### src/rtl/wiper_ctrl_param.sv
// rtl/wiper_ctrl_param.sv - rain-sensing wiper controller with hysteresis, sweep timing and manual override
module wiper_ctrl_param #(
  parameter int NSENS       = 7,
  parameter int DIV         = 2,
  parameter int SLOW_TH     = 3,
  parameter int FAST_TH     = 5,
  parameter int UP_HOLD     = 3,
  parameter int DOWN_HOLD   = 2,
  parameter int SLOW_PERIOD = 4,
  parameter int FAST_PERIOD = 2
) (
  input  logic                       clk_2,
  input  logic                       reset,
  input  logic [NSENS-1:0]           rain,
  input  logic [1:0]                 mode,
  output logic [1:0]                 state,
  output logic [$clog2(NSENS+1)-1:0] drops,
  output logic                       tick,
  output logic                       wipe,
  output logic [7:0]                 sweeps
);

  localparam int DW   = $clog2(NSENS + 1);
  localparam int CW   = (DIV > 1) ? $clog2(DIV) : 1;
  localparam int MAXP = (SLOW_PERIOD > FAST_PERIOD) ? SLOW_PERIOD : FAST_PERIOD;
  localparam int PW   = $clog2(MAXP + 1);
  localparam int MAXH = (UP_HOLD > DOWN_HOLD) ? UP_HOLD : DOWN_HOLD;
  localparam int HW   = $clog2(MAXH + 1);

  typedef enum logic [1:0] {
    S_OFF  = 2'd0,
    S_SLOW = 2'd1,
    S_FAST = 2'd2
  } wstate_t;

  wstate_t        cur, cand, level, target, nxt, cand_nxt;
  logic [CW-1:0]  divcnt;
  logic [HW-1:0]  hcnt, hcnt_nxt;
  logic [HW:0]    n;
  logic [PW-1:0]  pcnt;
  int             req;
  logic           period_end;

  assign state = cur;

  always_comb begin
    level = S_OFF;
    if (int'(drops) >= FAST_TH)      level = S_FAST;
    else if (int'(drops) >= SLOW_TH) level = S_SLOW;

    case (mode)
      2'd1:    target = S_OFF;
      2'd2:    target = S_SLOW;
      2'd3:    target = S_FAST;
      default: target = level;
    endcase
  end

  // Hysteresis: a candidate must persist for req consecutive ticks; a different candidate restarts at 1.
  always_comb begin
    nxt      = cur;
    hcnt_nxt = hcnt;
    cand_nxt = cand;
    n        = '0;
    req      = 0;
    if (mode != 2'd0) begin
      nxt      = target;
      hcnt_nxt = '0;
      cand_nxt = S_OFF;
    end else if (target == cur) begin
      hcnt_nxt = '0;
    end else begin
      n   = (target == cand) ? ({1'b0, hcnt} + 1'b1) : (HW+1)'(1);
      req = (target > cur) ? UP_HOLD : DOWN_HOLD;
      if (int'(n) >= req) begin
        nxt      = target;
        hcnt_nxt = '0;
      end else begin
        hcnt_nxt = n[HW-1:0];
        cand_nxt = target;
      end
    end
  end

  assign period_end = (cur == S_FAST) ? (int'(pcnt) == FAST_PERIOD - 1)
                                      : (int'(pcnt) == SLOW_PERIOD - 1);

  always_ff @(posedge clk_2 or posedge reset) begin
    if (reset) begin
      divcnt <= '0;
      tick   <= 1'b0;
      wipe   <= 1'b0;
      drops  <= '0;
      cur    <= S_OFF;
      cand   <= S_OFF;
      hcnt   <= '0;
      pcnt   <= '0;
      sweeps <= '0;
    end else begin
      divcnt <= (int'(divcnt) == DIV - 1) ? '0 : divcnt + 1'b1;
      tick   <= (int'(divcnt) == DIV - 1);
      wipe   <= 1'b0;
      if (tick) begin
        drops <= DW'($countones(rain));
        cur   <= nxt;
        hcnt  <= hcnt_nxt;
        cand  <= cand_nxt;
        // A state change takes priority over a completing sweep.
        if (nxt != cur || cur == S_OFF) begin
          pcnt <= '0;
        end else if (period_end) begin
          pcnt   <= '0;
          wipe   <= 1'b1;
          sweeps <= sweeps + 8'd1;
        end else begin
          pcnt <= pcnt + 1'b1;
        end
      end
    end
  end

endmodule
### config.mk
export PLATFORM = asap7
export DESIGN_NAME = wiper_ctrl_param
export DESIGN_NICKNAME = d
export VERILOG_FILES = /design/src/rtl/wiper_ctrl_param.sv
export SDC_FILE = /design/constraint.sdc
export NUM_CORES = 1
export LEC_CHECK = 0
export BUFFER_PORTS_ARGS = -buffer_cell BUFx2_ASAP7_75t_R
export CAP_MARGIN = 20
export CELL_PAD_IN_SITES_DETAIL_PLACEMENT = 1
export CELL_PAD_IN_SITES_GLOBAL_PLACEMENT = 1
export CORE_AREA = 1.5 1.5 8.6 9.5
export CORNER = TC
export DETAILED_ROUTE_END_ITERATION = 10
export DIE_AREA = 0 0 10.1 11
export PLACE_DENSITY_LB_ADDON = 0.1
export SYNTH_ARGS = -nofsm -noshare
export SYNTH_HDL_FRONTEND = slang
export SYNTH_SLANG_ARGS = --single-unit
### constraint.sdc
# times in ps, capacitances in fF
create_clock -name clk_2 -period 420 [get_ports clk_2]
set_clock_uncertainty 15 [all_clocks]
set_input_delay 21 -clock clk_2 [delete_from_list [all_inputs] [get_ports clk_2]]
set_output_delay 21 -clock clk_2 [all_outputs]
set_load 5 [all_outputs]
# [Yosys cells after proc, flatten, opt, wreduce, memory -nomap -nowiden]
# Index checks and enable logic that the tools add are counted.
[word_totals] register_bits=23 output_inout_bits=15 elab_cells=61
[classes] add_sub_neg=10 magnitude_cmp=4 n_eq_ne=11 n_mux=21 bitwise_logic=1 reduce_logical=5
[op_table] operator="2-bit two-way mux" count=10
[op_table] operator="3-bit two-way mux" count=3
[op_table] operator="8-bit by 1-bit adder with 8-bit output (second input constant)" count=1
[op_table] operator="1-bit two-way mux" count=7
[op_table] operator="1-bit by 1-bit adder with 2-bit output" count=3
[op_table] operator="2-bit equality test (second input constant)" count=3
[op_table] operator="2-bit case mux with 3 select lines" count=1
[op_table] operator="3-bit AND reduction" count=2
[op_table] operator="2-bit equality test" count=2
[op_table] operator="2-bit != test (second input constant)" count=2
[op_table] operator="2-bit by 1-bit adder with 3-bit output" count=1
[op_table] operator="2-bit by 1-bit adder with 3-bit output (second input constant)" count=1
[op_table] operator="2-bit by 2-bit adder with 3-bit output" count=1
[op_table] operator="3-bit by 1-bit adder with 3-bit output (second input constant)" count=1
[op_table] operator="3-bit adder" count=1
[op_table] operator="3-bit by 2-bit equality test with 1-bit output (second input constant)" count=1
[op_table] operator="3-bit equality test (second input constant)" count=1
[op_table] operator="3-bit by 2-bit >= comparator with 1-bit output" count=1
[op_table] operator="3-bit by 2-bit >= comparator with 1-bit output (second input constant)" count=1
[op_table] operator="3-bit >= comparator (second input constant)" count=1
[op_table] operator="2-bit by 1-bit equality test with 1-bit output (second input constant)" count=1
[op_table] operator="2-bit > comparator" count=1
[op_table] operator="2-bit logical NOT" count=1
[op_table] operator="2-bit != test" count=1
[op_table] operator="other kinds (4)" count=4

# [Longest topological paths before layout]
[logic_depth] ltp_word=14 mapped_depth=8 depth_no_buf=7

# [Worst setup path before layout]
# Ideal clock, no wire load.
[synth_path] path_type="flip-flop to flip-flop" from="register drops[1]" to="register sweeps[7]" arrival_ps=296.5 required_ps=377.0 setup_slack_ps=80.4 path_stages_with_launch=8 n_path_buf=0 period_less_slack_ps=339.6 cell_sequence="DFFASRHQNx1 -> INVx2 -> OA211x2 -> OA33x2 -> NOR2x1 -> OAI22x1 -> OR4x1 -> XNOR2x1"
[synth_via] elab_chain_cells=14 elab_cells_between_ends=18 cone_classes="4 x order compare; 3 x eq/ne; 8 x mux; 1 x bitwise; 2 x reduce/logical"
[synth_rtl] element="from (decl)" line="17" text="output logic [$clog2(NSENS+1)-1:0] drops,"
[synth_rtl] element="from (signal assigned)" line="104" text="drops <= DW'($countones(rain));"
[synth_rtl] element="3-bit by 2-bit >= comparator with 1-bit output" line="49" text="else if (int'(drops) >= SLOW_TH) level = S_SLOW;"
[synth_rtl] element="1-bit two-way mux" line="49"
[synth_rtl] element="2-bit two-way mux *" line="48" text="if (int'(drops) >= FAST_TH) level = S_FAST;"
[synth_rtl] element="2-bit case mux with 3 select lines *" line="51" text="case (mode)"
[synth_rtl] element="2-bit > comparator / 2-bit equality test (equally long branches)" line="74, 73"
[synth_rtl] element="1-bit two-way mux / 3-bit two-way mux (equally long branches)" line="74, 73"
[synth_rtl] element="3-bit by 2-bit >= comparator with 1-bit output" line="75" text="if (int'(n) >= req) begin"
[synth_rtl] element="2-bit two-way mux" line="75"
[synth_rtl] element="2-bit two-way mux" line="70" text="end else if (target == cur) begin"
[synth_rtl] element="2-bit two-way mux *" line="66" text="if (mode != 2'd0) begin"
[synth_rtl] element="2-bit != test *" line="109" text="if (nxt != cur || cur == S_OFF) begin"
[synth_rtl] element="1-bit logical OR *" line="109"
[synth_rtl] element="1-bit inverter (no line) *"
[synth_rtl] element="3-bit AND reduction (no line) *"
[synth_rtl] element="to (signal assigned)" line="114" text="sweeps <= sweeps + 8'd1;"
[synth_rtl] element="to (decl)" line="20" text="output logic [7:0] sweeps"
# Mark *: on every way between the ends. The rest lies on a longest branch, timed or not.
# A chain may end at the register's enable or synchronous reset.

# [Worst setup path in the final report]
[layout_path] from="register drops[2]" to="register sweeps[5]"
# The elaborated chain is that of the path after synthesis.

==> run_results.csv <==
group,metric,value,unit
route,wl_m2,176,microns
grt,grt_pass1_vias,1719,
setup_path,cp_data_required_time,435,ps
power,pwr-share-seq,0.376,
clocking,clock-root-buffer,"BUFx2",
grt,grt_max_degree,24,
floorplan,dieHeight,11,microns
sta,finalWorstSetupSlack,47.9,ps
clocking,cts_sinks,23,
synth,yosysMostFrequentCell,"INVx1",
clocking,postCtsHoldBufs,2,
setup_path,critPathLaunch,"drops[2]$_DFFE_PP0P_",
sta,fin_crit,372,ps
clocking,post_cts_resized,0,
final_layout,multiInputGateArea,13.5,sq um
synth,synth_top_area_cell,"DFFASRHQNx1",
power,ir_worst_vdd,1.89,mV
route,drt_first_iter_violations,43,
synth,seq_area_frac_synth,0.358,
setup_path,worstReg2RegStart,"drops[2]$_DFFE_PP0P_",
power,p_clk_frac,0.112,
grt,overflow,0,
clocking,cts.path.max_buffers,2,
route,drc,0,
placement,pre_cts_ws,52.6,ps
synth,ys_ff_latch,23,
placement,place_congestion,0.559,
setup_path,crit_fanout,10,
power,p_leak,0.0196,uW
sta,finalSetupTns,0,ps
route,dr_wl_m3,269,microns
final_layout,seqCellArea,8.72,sq um
final_layout,drive_above_1_share,0.335,
synth,synth_common_cells,"INVx1 (29), DFFASRHQNx1 (23), AO21x1 (12)",
floorplan,io_pins,26,
placement,place_hpwl,415,microns
route,vias,1698,
outcome,status,"finished, violations left",
setup_path,reg2reg_depth,7,
synth,synthFlopType,"DFFASRHQNx1",
sta,finalSetupViolations,0,
final_layout,layoutNonFillerInstCount,285,
setup_path,critPathArrivalTime,387,ps
synth,yosys_warnings,1,
floorplan,dieArea,111,sq um
synth,syn_avg_cell_area,0.137,sq um
clocking,htreeDepth,1,
setup_path,worstSetupStartpointType,"flip-flop",
route,drt_wl_total,497,microns
grt,grt_pass1_wl,823,microns
sta,hold_slack,-0.231,ps
floorplan,dieWidth,10.1,microns
final_layout,finalCoreUtilization,0.520,
floorplan,core,55.4,sq um
sta,final.period_utilization,0.886,
setup_path,path_class,"reg -> reg",
route,ant_nets,0,
placement,portBuffers,25,
final_layout,fillers,404,
placement,dp.cells,279,
synth,ys_top_cells_by_area,"DFFASRHQNx1 (36%), XNOR2x1 (5.7%), INVx1 (5.2%)",
sta,rsz0062_at_grt,"no",
synth,netlist_instances,178,
run,cap_violations,0,
outcome,violations,"negative hold slack",
floorplan,start_util,0.440,
sta,relSlewSlack,0.380,
synth,synth_top_area_share,0.358,
sta,final-hold-violation-count,1,
final_layout,stdcell_area,28.8,sq um
sta,slew_viol_final,0,
clocking,cts_buffers,3,
route,dr_wl_m4,41,microns
route,wl_per_cell,1.74,microns
hold_path,worstHoldPathType,"in -> async",
power,internal_power,140,uW
clocking,cts_post_setup_buffers_inserted,0,
final_layout,diodes,0,
power,p_sw_frac,0.463,
final_layout,fin_nets,243,
setup_path,end_kind,"flip-flop",
sta,tightest_slew,198,ps
power,combinationalPowerShare,0.511,
placement,place_area,28.3,sq um
power,power_density,9020,nW/um^2
final_layout,area_delta_synth_final,18.1,%
setup_path,reg2reg_slack,48,ps
clocking,cts_tree,"done",
grt,grtUsageTotal,0.0567,
route,firstDrtPassIters,3,
power,power.switching,120,uW
floorplan,fp-row-count,29,
synth,syn_area,24.4,sq um
synth,synth_cell_types,37,
clocking,insertion_delay,49,ps
route,vias_per_cell,5.96,
clocking,clk_pin_slew,40,ps
sta,fmax,2690,MHz
synth,ys_async_sr_fraction,1.00,
==> path summary, 6_finish.rpt <==
kind,endpoint
setup reg to reg,sweeps[5]$_DFFE_PP0P_
min in group clk_2,drops[0]$_DFFE_PP0P_
hold reg to reg,divcnt$_DFF_PP0_
hold / removal,sweeps[7]$_DFFE_PP0P_
max in group asynchronous,hcnt[0]$_DFFE_PP0P_
setup / recovery,sweeps[5]$_DFFE_PP0P_
==> registers in the layout, indices dropped and copies added, names as in the netlist <==
register  count
sweeps        8
drops         3
pcnt          3
cand          2
hcnt          2
state         2
divcnt        1
tick          1
wipe          1
==> worst max-delay path, cell delays in order (launching register included) <==
cell and delay (ps):
DFFASRHQNx1 100, AOI21x1 39, AO21x2 37, OA21x2 26, OA31x2 32, OA31x2 43, OA211x2 35, XNOR2x1 23
==> metal layers <==
layer,share of wire,vias to the layer above,GRT usage
M7,0,-,0
M6,0,0,0
M5,0.020,0,0.0122
M4,0.082,9,0.0192
M3,0.54,81,0.127
M2,0.35,948,0.113
M1,-,660,-
==> through the flow <==
step	total power [uW]	hold WS (ps)
2_1_floorplan	208	29.5
3_3_place_gp	229	31.0
3_5_place_dp	232	31.8
4_1_cts	262	0.848
5_1_grt	270	2.94
6_report	260	-0.231
==> cell usage in the layout (no fill, tap or decap), types with 2 or more instances in the layout <==
cell,n
XNOR2x2,2
OA21x2,7
AND4x2,2
AND3x1,3
NAND2x1,7
AND2x2,9
OAI21x1,3
XNOR2x1,8
INVx2,3
AO21x1,12
DFFASRHQNx1,23
INVx1,29
OA211x2,8
OR4x1,5
FAx1,4
AO221x1,4
OA31x2,2
OR2x2,3
AND4x1,3
BUFx2,31
OR3x1,10
NOR2x1,7
NOR2x2,2
TIEHIx1,23
AOI21x1,5
==> cell type report <==
class	count	share of cell area
clock buffer	4	0.0101
inverter	33	0.0527
multi-input combinational	116	0.469
sequential	23	0.303
tap	58	0.0588
tie	23	0.0350
timing repair buffer	28	0.0714
==> power by group through the flow <==
stage               combinational, uW  clock, uW  sequential, uW
floorplan                         116          0            91.9
global placement                  130          0            99.4
detailed placement                132          0             100
CTS                               133       30.2            98.1
global route                      139       31.5            99.7
finish                            133       29.2            97.8
==> cell families after synthesis <==
kind of cell | share of synthesized area
and+or+nand+nor | 0.220
adders and majority gates | 0.0335
buffers and inverters | 0.0862
DFF | 0.358
AOI/OAI and AO/OA | 0.230
other | 0.00180
xor gates and xnor gates | 0.0706
No activity file was read; power rests on OpenSTA's default activity.
